### src/rtl/fifo_word_packer.sv
// ---------------------------------------------------------------------------
// fifo_word_packer
//
// Read-side consumer for the byte FIFO. Pops DATA_W-bit entries through the
// FIFO's read_en/empty/data_out interface and packs them little-endian into
// DATA_W*BYTES-bit words. Words go downstream on a valid/ready handshake.
// A flush request emits the pending partial word together with its byte
// count.
//
// Ports:
//   i_clk          system clock, rising edge
//   i_rst_n        asynchronous active-low reset
//   i_empty        FIFO empty flag
//   i_data_out     FIFO read data, valid one cycle after o_read_en
//   o_read_en      FIFO pop request
//   i_flush        single-cycle request to emit the pending partial word
//   o_word_data    packed word, byte 0 (oldest) in the lowest lane
//   o_word_bytes   number of valid bytes in o_word_data (1..BYTES)
//   o_word_valid   output word available
//   i_word_ready   downstream accepts the word
//   o_busy         assembly non-empty, read in flight, or word pending
// ---------------------------------------------------------------------------
module fifo_word_packer #(
  parameter int DATA_W = 8,
  parameter int BYTES  = 4,
  parameter int CNT_W  = 3
) (
  input  logic                    i_clk,
  input  logic                    i_rst_n,
  input  logic                    i_empty,
  input  logic [DATA_W-1:0]       i_data_out,
  output logic                    o_read_en,
  input  logic                    i_flush,
  output logic [DATA_W*BYTES-1:0] o_word_data,
  output logic [CNT_W-1:0]        o_word_bytes,
  output logic                    o_word_valid,
  input  logic                    i_word_ready,
  output logic                    o_busy
);

  localparam int                 WORD_W   = DATA_W * BYTES;
  localparam logic [CNT_W-1:0]   FULL_CNT = CNT_W'(BYTES);

  // Assembly register and bookkeeping
  logic [WORD_W-1:0] r_asm;
  logic [CNT_W-1:0]  r_acnt;
  logic              r_rpend;
  logic              r_fpend;

  // Output register
  logic [WORD_W-1:0] r_word;
  logic [CNT_W-1:0]  r_bytes;
  logic              r_valid;

  logic [WORD_W-1:0] w_merged;
  logic [CNT_W-1:0]  w_cntSum;
  logic              w_full;
  logic              w_outFree;
  logic              w_flushCond;
  logic              w_flushNone;
  logic              w_xfer;
  logic              w_room;

  // w_merged is the assembly with the byte that lands this cycle already
  // placed in lane r_acnt. Loading the output register from the merged view
  // lets the 4th byte go straight into the word on its capture cycle, which
  // keeps the pipeline at one byte per cycle across word boundaries.
  always_comb begin
    w_merged = r_asm;
    for (int i = 0; i < BYTES; i++) begin
      if (r_rpend && (r_acnt == CNT_W'(i))) begin
        w_merged[i*DATA_W +: DATA_W] = i_data_out;
      end
    end
  end

  // w_cntSum counts bytes held plus the byte landing this cycle; it can
  // never exceed BYTES because reads are only issued while there is room.
  assign w_cntSum    = r_acnt + {{(CNT_W-1){1'b0}}, r_rpend};
  assign w_full      = (w_cntSum == FULL_CNT);
  assign w_outFree   = !r_valid || i_word_ready;

  // A partial word is only emitted once the FIFO is dry and nothing is in
  // flight, so a flush never cuts a word short while data is still arriving.
  assign w_flushCond = r_fpend && i_empty && !r_rpend && (r_acnt != '0);
  assign w_flushNone = r_fpend && i_empty && !r_rpend && (r_acnt == '0);

  assign w_xfer      = (w_full || w_flushCond) && w_outFree;

  // On a transfer cycle the assembly empties, so a new read may be issued
  // even though the byte count looks full; otherwise a read needs a free
  // lane that is not already claimed by an in-flight byte.
  assign w_room      = w_xfer ? 1'b1 : (w_cntSum < FULL_CNT);

  // Gated by reset so no pop is requested while the block is held in reset.
  assign o_read_en   = i_rst_n && !i_empty && w_room;

  assign o_word_data  = r_word;
  assign o_word_bytes = r_bytes;
  assign o_word_valid = r_valid;
  assign o_busy       = (r_acnt != '0) || r_rpend || r_valid;

  // Datapath and control state. A transfer moves the merged assembly into the
  // output register and restarts assembly at lane 0; without a transfer the
  // landing byte is folded into the assembly and the output register only
  // drops valid once its word is accepted.
  always_ff @(posedge i_clk or negedge i_rst_n) begin
    if (!i_rst_n) begin
      r_asm   <= '0;
      r_acnt  <= '0;
      r_rpend <= 1'b0;
      r_fpend <= 1'b0;
      r_word  <= '0;
      r_bytes <= '0;
      r_valid <= 1'b0;
    end else begin
      if (w_xfer) begin
        r_word  <= w_merged;
        r_bytes <= w_cntSum;
        r_valid <= 1'b1;
        r_asm   <= '0;
        r_acnt  <= '0;
      end else begin
        if (r_valid && i_word_ready) begin
          r_valid <= 1'b0;
        end
        if (r_rpend) begin
          r_asm  <= w_merged;
          r_acnt <= w_cntSum;
        end
      end

      r_rpend <= o_read_en;

      // A new request always wins; otherwise the pending flush retires when
      // its partial word is handed over or when there turns out to be
      // nothing to flush.
      if (i_flush) begin
        r_fpend <= 1'b1;
      end else if ((w_flushCond && w_outFree) || w_flushNone) begin
        r_fpend <= 1'b0;
      end
    end
  end

endmodule

### config.mk
export PLATFORM = asap7
export DESIGN_NAME = fifo_word_packer
export DESIGN_NICKNAME = d
export VERILOG_FILES = /design/src/rtl/fifo_word_packer.sv
export SDC_FILE = /design/constraint.sdc
export NUM_CORES = 1
export LEC_CHECK = 0
export ABC_CLOCK_PERIOD_IN_PS = 340
export BUFFER_PORTS_ARGS = -buffer_cell BUFx2_ASAP7_75t_R
export CORE_AREA = 1 1 11.8 12
export CORNER = BC
export CTS_BUF_LIST = BUFx8_ASAP7_75t_R
export DETAILED_ROUTE_END_ITERATION = 10
export DIE_AREA = 0 0 12.8 13
export HOLD_SLACK_MARGIN = 15.0
export SYNTH_ARGS = -nofsm -noshare
export SYNTH_HDL_FRONTEND = slang
export SYNTH_SLANG_ARGS = --single-unit
### constraint.sdc
# times in ps, capacitances in fF
create_clock -name i_clk -period 340 [get_ports i_clk]
set_input_delay 17 -clock i_clk [delete_from_list [all_inputs] [get_ports i_clk]]
set_output_delay 17 -clock i_clk [all_outputs]
set_load 3 [all_outputs]
==> summary.txt, run 1 <==
Status
  – Status: complete, no violations

Clocking
  – CTS Sinks: 73
  – Post-CTS Hold Fix Bufs: 18
  – CTS tree: built
  – Clk root buf: BUFx8
  – Worst-Skew Late Latency: 39 ps
  – Post-CTS resize count: 0
  – Post-CTS setup buffer count: 0
  – H-tree levels: 3
  – Clock buffer depth: 2
  – Clock slew at reported path FFs: 11 ps
  – Num CTS Buffers: 9

Detailed routing
  – 1st-pass router iterations: 3
  – Vias: 3158
  – DRT iter0 DRCs: 96
  – Detailed-route DRC error count: 0
  – Post-route ant nets: 0
  – WL/cell: 1.57 um
  – WL final: 856 um
  – Vias per std cell: 5.78

GRT
  – Largest net degree at the start of global routing: 75
  – Gr ovfl total: 0
  – Via count of the first global-routing pass: 3059
  – Total GRT Usage: 0.0671
  – First-pass GRT wire length: 1.43 mm

Setup path
  – Max incr delay on CP: 57 ps
  – Worst r2r src: r_acnt[0]$_DFFE_PN0P_
  – CP Capture Type: output port
  – Worst-path maximum fanout: 27
  – Crit path cell chain: AND2x2, OR4x1, AO32x2, AND2x4, NOR2x2, BUFx2
  – Worst EP required: 323 ps
  – Cell count of the worst reg-to-reg path: 6
  – CP max stage cell: DFFASRHQNx1
  – Arrival time at the worst endpoint: 264 ps
  – Critical Path Source: r_acnt[0]$_DFFE_PN0P_
  – CP Launch Type: flip-flop
  – Crit Path Class: reg -> out

Placement
  – Port Buffers: 50
  – DP Wirelength: 560 um
  – Final GP Congestion: 0.526

Synth
  – Syn. warnings: 1
  – Synth Flop Type: DFFASRHQNx1
  – Mapped Avg Cell Area: 0.153 um2
  – Cells after Synth: 331
  – Sequential area share after synthesis: 0.547
  – Most common cell in the synthesized netlist: DFFASRHQNx1
  – Top cells by area, synth: DFFASRHQNx1 55%, OA21x2 10%, NAND2x1 9.2%, AND2x2 5.4%, INVx1 3.7%
  – Yosys top cell by area: DFFASRHQNx1
  – Async set-reset flop share out of synthesis: 1.00
  – Synth Register Bits: 73
  – Post-synth cell types: 26
  – Netlist Area Pre-Place: 50.6 um2
  – Synth top area share: 0.547
  – Synth top cells by count: 73 x DFFASRHQNx1, 53 x NAND2x1, 51 x OA21x2

Timing
  – Final Hold Fails: 0
  – Max-slew violations: 0
  – Fin Clk Skew: 1.90 ps
  – Share of the clock period used by the worst path: 0.826
  – Period minus WS final: 281 ps
  – RSZ-0062 raised after global routing: no
  – Setup TNS: 0 ps
  – Final setup vio count: 0
  – Max-Slew Margin vs Limit: 0.629
  – Fmax: 3560 MHz
  – Worst Tran Pin Value: 119 ps

Floorplan
  – Die H: 13 um
  – Rows: 40
  – Placeable Area: 116 um2
  – Die width: 12.8 um
  – Initial Util: 0.436
  – Io pins: 51
  – Die area: 166 um2

Pwr
  – Logic pwr share: 0.491
  – Power Dens Cells: 28200 mW/mm2
  – Net Sw Frac: 0.352
  – NetSw: 606 uW
  – Total internal power: 1.12 mW
  – Worst VDD drop: 9.40 mV
  – Clock power share: 0.154
  – Sequential share of power: 0.355
  – P_leak: 28.6 nW

Hold path
  – Worst hold path type: in -> async

Cells and area
  – Ratio of cells with drive above 1 in the final layout: 0.382
  – Final core occ: 0.525
  – Synthesis-to-finish area growth: 20.4%
  – Layout net count: 477
  – Inserted Diodes: 0
  – Filler instances: 656

Run
  – Max_cap viols: 0
layer usage:
| metal | routed length, um | track usage |
|---|---|---|
| M6 | 0 | 0 |
| M7 | 0 | 0 |
| M4 | 60 | 0.0172 |
| M3 | 418 | 0.132 |
| M5 | 32 | 0.0281 |
| M2 | 344 | 0.153 |
logic make-up (layout without fill, tap and decap cells):
family / count (synthesis) / count (layout) / synth area share
AND/OR/NAND/NOR: 119 / 119 / 0.215
flip-flops: 73 / 73 / 0.547
AO/OA/AOI/OAI: 71 / 71 / 0.139
buffers and inverters: 65 / 128 / 0.0919
XOR/XNOR: 2 / 2 / 0.00633
other: 1 / 73 / 0.000864
layout by cell type, fill, tap and decap left out, types with 6 or more instances in the layout:
cell type,count
BUFx2,68
AO21x1,17
AND2x2,31
NOR2x1,16
BUFx8,12
DFFASRHQNx1,73
NAND2x1,53
INVx1,44
TIEHIx1,73
AND2x4,6
OA21x2,51
final timing paths:
check,end,slack (ps)
setup / recovery,o_read_en,59
hold / removal,r_asm[9]$_DFFE_PN0P_,15
setup reg to reg,o_word_data[22]$_DFFE_PN0P_,77
hold reg to reg,o_word_data[4]$_DFFE_PN0P_,48
max in group asynchronous,r_acnt[0]$_DFFE_PN0P_,290
min in group i_clk,o_word_valid$_DFFE_PN0P_,19
sequential cells by signal (all words and copies together), names as in the netlist:
register	flops
r_fpend	1
r_asm	32
o_word_data	32
o_word_valid	1
r_acnt	3
o_word_bytes	3
r_rpend	1
power by group through the flow:
stage / logic (mW) / clock network (mW) / registers, mW
floorplan: 0.763 / 0 / 0.606
global placement: 0.837 / 0 / 0.618
detailed placement: 0.841 / 0 / 0.618
CTS: 0.852 / 0.271 / 0.612
global route: 0.887 / 0.279 / 0.621
finish: 0.845 / 0.266 / 0.612
critical path: cells and delay by family (launching register included):
kind,cells,cell delay (ps)
compound gates,1,56
buf+inv,1,18
flops,1,57
simple gates,4,90
metrics by stage:
stage / worst slack, ps / total power, mW / instances / instance area, um2 / hold slack [ps]
CTS: 58.4 / 1.73 / 546 / 61.0 / 17.3
global route: 52.1 / 1.79 / 546 / 61.0 / 17.9
floorplan: 139 / 1.37 / 403 / 53.8 / 0.0965
global placement: 88.8 / 1.46 / 515 / 57.5 / 28.7
finish: 59.1 / 1.72 / 546 / 61.0 / 14.7
detailed placement: 85.9 / 1.46 / 515 / 57.5 / 28.9
layout make-up:
class	instances	area, um2	area share
Tie cell	73	3.19	0.0524
Multi-Input combinational cell	192	18.3	0.300
Clock buffer	12	2.10	0.0344
Tap cell	80	2.33	0.0383
Timing Repair Buffer	71	5.39	0.0885
Sequential cell	73	27.7	0.454
Clock inverter	1	0.0437	0.000717
Inverter	44	1.95	0.0320
(Power assumes the default switching activity.)
==> run 2: changes to the inputs <==
==> config.mk (replaced) <==
export PLATFORM = asap7
export DESIGN_NAME = fifo_word_packer
export DESIGN_NICKNAME = d
export VERILOG_FILES = /design/src/rtl/fifo_word_packer.sv
export SDC_FILE = /design/constraint.sdc
export NUM_CORES = 1
export LEC_CHECK = 0
export ABC_AREA = 1
export ABC_CLOCK_PERIOD_IN_PS = 230
export BUFFER_PORTS_ARGS = -buffer_cell BUFx2_ASAP7_75t_R
export CORE_AREA = 1 1 12.8 13
export CORNER = BC
export CTS_BUF_LIST = BUFx8_ASAP7_75t_R
export DETAILED_ROUTE_END_ITERATION = 10
export DIE_AREA = 0 0 13.8 14
export HOLD_SLACK_MARGIN = 15.0
export PLACE_DENSITY = 0.67
export SYNTH_ARGS = -nofsm -noshare
export SYNTH_HDL_FRONTEND = slang
export SYNTH_SLANG_ARGS = --single-unit
==> constraint.sdc (replaced) <==
# times in ps, capacitances in fF
create_clock -name i_clk -period 230 [get_ports i_clk]
set_input_delay 11.5 -clock i_clk [delete_from_list [all_inputs] [get_ports i_clk]]
set_output_delay 11.5 -clock i_clk [all_outputs]
set_load 3 [all_outputs]
==> summary.txt, run 2 <==
Synth
  – Cells after Synth: 394
  – Post-synth cell types: 26
  – Top cells by area, synth: DFFASRHQNx1 46%, OAI21x1 13%, NAND3x1 9.0%, AND2x4 7.2%, NAND2x1 6.3%
  – Mapped Avg Cell Area: 0.154 um2
  – Sequential area share after synthesis: 0.455
  – Synth top cells by count: 73 x DFFASRHQNx1, 70 x OAI21x1, 54 x INVx1
  – Synth Register Bits: 73
  – Yosys top cell by area: DFFASRHQNx1
  – Netlist Area Pre-Place: 60.8 um2
  – Synth top area share: 0.455
  – Most common cell in the synthesized netlist: DFFASRHQNx1
  – Async set-reset flop share out of synthesis: 1.00
  – Syn. warnings: 1
  – Synth Flop Type: DFFASRHQNx1

Pwr
  – Net Sw Frac: 0.445
  – P_leak: 36.2 nW
  – Sequential share of power: 0.284
  – Clock power share: 0.140
  – Total internal power: 1.48 mW
  – Worst VDD drop: 8.93 mV
  – Logic pwr share: 0.576
  – NetSw: 1.18 mW
  – Power Dens Cells: 36600 mW/mm2

Setup path
  – Cell repeated most along the worst path: OAI21x1
  – Crit Path Class: reg -> out
  – CP Capture Type: output port
  – CP max stage cell: DFFASRHQNx1
  – Worst EP required: 219 ps
  – CP Launch Type: flip-flop
  – Max incr delay on CP: 52 ps
  – Arrival time at the worst endpoint: 207 ps
  – Worst-path maximum fanout: 5
  – Crit path cell chain: BUFx3, XNOR2x2, OAI21x1, OAI21x1, NAND2x2, AOI21x1, BUFx2

Cells and area
  – Inserted Diodes: 0
  – Synthesis-to-finish area growth: 19.7%
  – Non-Filler Instances: 630
  – Layout net count: 551
  – Area of the multi-input gates: 27.9 um2
  – Most frequent cells in the layout: 73 x DFFASRHQNx1, 73 x TIEHIx1, 70 x OAI21x1
  – Sequential Area: 27.7 um2
  – Ratio of cells with drive above 1 in the final layout: 0.264
  – Filler instances: 737

Floorplan
  – Placeable Area: 140 um2
  – Die H: 14 um
  – Die width: 13.8 um
  – Rows: 44
  – Die area: 193 um2
  – Initial Util: 0.435
  – Io pins: 51

Placement
  – Final GP Congestion: 0.540
  – Port Buffers: 50
  – DP Wirelength: 777 um
  – Placed Cells: 597

Timing
  – Final setup vio count: 0
  – Final Hold Fails: 0
  – Setup TNS: 0 ps
  – Max-Slew Margin vs Limit: 0.664
  – Fin Clk Skew: 2.16 ps
  – Hold_ws: 16.0 ps
  – Period minus WS final: 218 ps
  – Max-slew violations: 0
  – Fmax: 4580 MHz
  – Share of the clock period used by the worst path: 0.949
  – Worst Tran Pin Value: 108 ps
  – RSZ-0062 raised after global routing: no

GRT
  – First-pass GRT wire length: 1.82 mm
  – Via count of the first global-routing pass: 3796
  – Gr ovfl total: 0
  – Total GRT Usage: 0.0742
  – Largest net degree at the start of global routing: 74

Detailed routing
  – DRT iter0 DRCs: 65
  – Post-route ant nets: 0
  – WL final: 1.09 mm
  – Vias per std cell: 6.02
  – 1st-pass router iterations: 3
  – Vias: 3794
  – WL/cell: 1.73 um
  – Detailed-route DRC error count: 0

Clocking
  – Num CTS Buffers: 9
  – Clk root buf: BUFx8
  – CTS Sinks: 73
  – Worst-Skew Late Latency: 40 ps
  – Clock buffer depth: 2
  – Clock slew at reported path FFs: 12 ps
  – CTS tree: built
  – H-tree levels: 3

Hold path
  – Worst hold path type: in -> reg

Run
  – Max_cap viols: 0

Status
  – Status: complete, no violations
run 2: changes by cell type after synthesis, moves of 5 or more:
cell,before,now
OAI21x1,1,70
OA21x2,51,0
NAND3x1,0,34
AND2x2,31,6
AND2x4,6,30
AO21x1,17,34
INVx1,43,54
NAND2x1,53,44
NOR2x1,16,7
AOI21x1,0,5
OR4x1,5,0
run 2: path summary, 6_finish.rpt:
path	cells past startpoint	slack, ps	endpoint	startpoint
worst max-delay path	7	12	o_read_en	r_acnt[0]$_DFFE_PN0P_
worst min register to register	3	44	o_word_data[1]$_DFFE_PN0P_	o_word_data[1]$_DFFE_PN0P_
min in group asynchronous	4	18	o_word_data[9]$_DFFE_PN0P_	i_rst_n
max in group asynchronous	4	180	o_word_data[31]$_DFFE_PN0P_	i_rst_n
worst min-delay path	4	16	r_asm[29]$_DFFE_PN0P_	i_data_out[5]
worst max register to register	8	12	o_word_data[9]$_DFFE_PN0P_	r_acnt[0]$_DFFE_PN0P_
run 2: power by group through the flow:
stage	registers (mW)	clock network (mW)	logic, mW
global route	0.764	0.394	1.61
global placement	0.766	0	1.50
CTS	0.756	0.378	1.54
detailed placement	0.769	0	1.51
finish	0.755	0.373	1.53
floorplan	0.753	0	1.32
run 2: through the flow:
step / utilization / instance area, um2 / setup WS [ps] / total power [mW]
detailed placement: 0.496 / 69.3 / 17.1 / 2.28
global placement: 0.496 / 69.3 / 20.0 / 2.27
floorplan: - / 63.9 / 22.7 / 2.08
CTS: 0.520 / 72.7 / 9.91 / 2.68
global route: 0.520 / 72.7 / 0.701 / 2.76
finish: 0.520 / 72.7 / 11.8 / 2.66
run 2: final cells by class:
cell class              count  area share
flip-flops and latches     73       0.380
clock inverters             5     0.00381
multi-input cells         240       0.384
tie cells                  73      0.0439
clock buffers              10      0.0241
well taps                  88      0.0353
repair buffers             86      0.0950
inverters                  55      0.0335
run 2: repair_timing:
item | in CTS | in global routing
endpoints found under the hold margin | 93 | 0
setup endpoints to repair | 1 | 13
setup buffers | 4 | 0
hold buffers | 14 | 0
gates resized for setup | 0 | 1
pin swaps | 2 | 2
run 2: per-layer routing:
layer / global-route usage / wire length [um]
M2: 0.155 / 410
M3: 0.157 / 569
M4: 0.0197 / 66
M5: 0.0308 / 41
M6: 0 / 0
M7: 0 / 0
run 2: worst max-delay path: cells and delay by family (launching register included):
kind	cells	cell delay [ps]
xor+xnor	1	23
compound gates	3	39
buf+inv	2	42
flops	1	52
simple gates	1	9
run 2: kinds of logic (layout without fill, tap and decap cells):
group	Yosys count	after routing	synth area share
buffers and inverters	80	156	0.0844
DFF	73	73	0.455
AOI/OAI and AO/OA	110	110	0.196
and+or+nand+nor	127	127	0.256
xor gates and xnor gates	3	3	0.00792
other	1	73	0.000720
==> run 3: changes to the inputs <==
--- a/config.mk
+++ b/config.mk
@@ -5,14 +5,13 @@
 export SDC_FILE = /design/constraint.sdc
 export NUM_CORES = 1
 export LEC_CHECK = 0
-export ABC_AREA = 1
 export ABC_CLOCK_PERIOD_IN_PS = 230
 export BUFFER_PORTS_ARGS = -buffer_cell BUFx2_ASAP7_75t_R
-export CORE_AREA = 1 1 12.8 13
+export CORE_AREA = 1 1 11.8 12
 export CORNER = BC
 export CTS_BUF_LIST = BUFx8_ASAP7_75t_R
 export DETAILED_ROUTE_END_ITERATION = 10
-export DIE_AREA = 0 0 13.8 14
+export DIE_AREA = 0 0 12.8 13
 export HOLD_SLACK_MARGIN = 15.0
 export PLACE_DENSITY = 0.67
 export SYNTH_ARGS = -nofsm -noshare
==> summary.txt, run 3 (same netlist as run 1, synthesis figures left out) <==
Floorplan
  – Io pins: 51
  – Die H: 13 um
  – Die width: 12.8 um
  – Rows: 40
  – Placeable Area: 116 um2
  – Initial Util: 0.436
  – Die area: 166 um2

Timing
  – Fin Clk Skew: 2.30 ps
  – Setup ws final: 0.774 ps
  – Max-slew violations: 0
  – Final Hold Fails: 0
  – Max-Slew Margin vs Limit: 0.645
  – Worst Tran Pin Value: 114 ps
  – Fmax: 4360 MHz
  – RSZ-0062 raised after global routing: no
  – Setup TNS: 0 ps
  – Share of the clock period used by the worst path: 0.997
  – Period minus WS final: 229 ps
  – Final setup vio count: 0

GRT
  – First-pass GRT wire length: 1.46 mm
  – Total GRT Usage: 0.0690
  – Largest net degree at the start of global routing: 74
  – Via count of the first global-routing pass: 3073
  – Gr ovfl total: 0

Hold path
  – Worst hold path type: in -> reg
  – Hold Path Origin: i_data_out[5]

Placement
  – Worst slack at placement: 18.8 ps
  – DP Wirelength: 584 um
  – Final GP Congestion: 0.516
  – Placed Cells: 523
  – Port Buffers: 50

Setup path
  – CP max stage cell: DFFASRHQNx1
  – Setup slack, reg-to-reg: 0.8 ps
  – Crit Path Class: reg -> reg
  – CP bufs+invs: 4
  – Crit path cell chain: BUFx3, INVx2, OR4x1, AO32x2, BUFx3, BUFx6f, NAND2x1, OA21x2
  – CP Launch Type: flip-flop
  – Worst r2r src: r_acnt[1]$_DFFE_PN0P_
  – Max incr delay on CP: 48 ps
  – Crit path max-delay family: buffers and inverters
  – Critical Path Source: r_acnt[1]$_DFFE_PN0P_
  – CP Capture Type: flip-flop
  – Worst EP required: 256 ps
  – Arrival time at the worst endpoint: 255 ps
  – Cell repeated most along the worst path: BUFx3
  – Worst-path maximum fanout: 32

Detailed routing
  – Highest metal used: M5
  – Post-route ant nets: 0
  – DRT iter0 DRCs: 63
  – WL final: 883 um
  – Wire length on M3: 417 um
  – Routed wl M4: 72 um
  – Vias: 3241
  – Detailed-route DRC error count: 0
  – 1st-pass router iterations: 3
  – Detailed-routing wirelength on M2: 354 um
  – Vias per std cell: 5.80
  – WL/cell: 1.58 um

Cells and area
  – Inserted Diodes: 0
  – Non-Filler Instances: 559
  – Filler instances: 646
  – Ratio of cells with drive above 1 in the final layout: 0.397
  – Synthesis-to-finish area growth: 22.4%
  – Most frequent cells in the layout: 73 x DFFASRHQNx1, 73 x TIEHIx1, 70 x BUFx2
  – Layout net count: 489

Run
  – Max_cap viols: 0

Pwr
  – P_leak: 29.8 nW
  – Power Dens Cells: 41500 mW/mm2
  – Worst VDD drop: 12.5 mV

Clocking
  – Num CTS Buffers: 9
  – Clock slew at reported path FFs: 12 ps
  – Worst-Skew Late Latency: 40 ps
  – H-tree levels: 3
  – CTS tree: built
  – CTS Sinks: 73
  – Clk root buf: BUFx8
  – Clock buffer depth: 2

Status
  – Status: complete, no violations
[run 3: worst paths after layout]
| path | end | cells past startpoint |
|---|---|---|
| worst max-delay path | o_word_data[12]$_DFFE_PN0P_ | 8 |
| worst min-delay path | r_asm[21]$_DFFE_PN0P_ | 4 |
| worst max register to register | o_word_data[12]$_DFFE_PN0P_ | 8 |
| worst min register to register | o_word_data[4]$_DFFE_PN0P_ | 2 |
| max in group asynchronous | o_word_data[27]$_DFFE_PN0P_ | 4 |
| min in group asynchronous | r_asm[10]$_DFFE_PN0P_ | 4 |
[run 3: power breakdown]
group	switching [mW]	internal (mW)
combinational	0.609	0.681
clock	0.160	0.218
sequential	0.142	0.760
[run 3: through the flow]
stage	hold slack [ps]	util	area [um2]	total power [mW]
finish	17.2	0.534	62.0	2.57
global route	15.8	0.534	62.0	2.67
CTS	16.0	0.534	62.0	2.58
detailed placement	23.5	0.502	58.3	2.18
global placement	23.6	0.502	58.3	2.17
floorplan	-5.40	-	53.8	2.02
[run 3: tightest hold or removal path: cells and delay by family]
family / cells / cell delay, ps
buffers and inverters: 2 / 26
AOI/OAI and AO/OA: 1 / 18
and+or+nand+nor: 1 / 13
[run 3: routing by layer]
layer	global-route usage	vias to the layer above
M2	0.156	1791
M4	0.0199	41
M7	0	-
M5	0.0321	0
M1	-	1236
M3	0.133	173
M6	0	0
[run 3: cell type report]
type                    instances  area (um2)  area share
clock buffers                  11        1.92      0.0311
flip-flops and latches         73        27.7       0.446
well taps                      80        2.33      0.0376
multi-input cells             192        18.3       0.295
repair buffers                 83        6.47       0.104
clock inverters                 3       0.131     0.00212
inverters                      44        1.97      0.0318
tie cells                      73        3.19      0.0515
[run 3: what timing repair did]
| action | in CTS | in global routing |
|---|---|---|
| endpoints found under the setup margin | 1 | 0 |
| hold endpoints to repair | 141 | 0 |
| hold buffers | 20 | 0 |
| gates resized for setup | 1 | 0 |
| setup buffers | 2 | 0 |
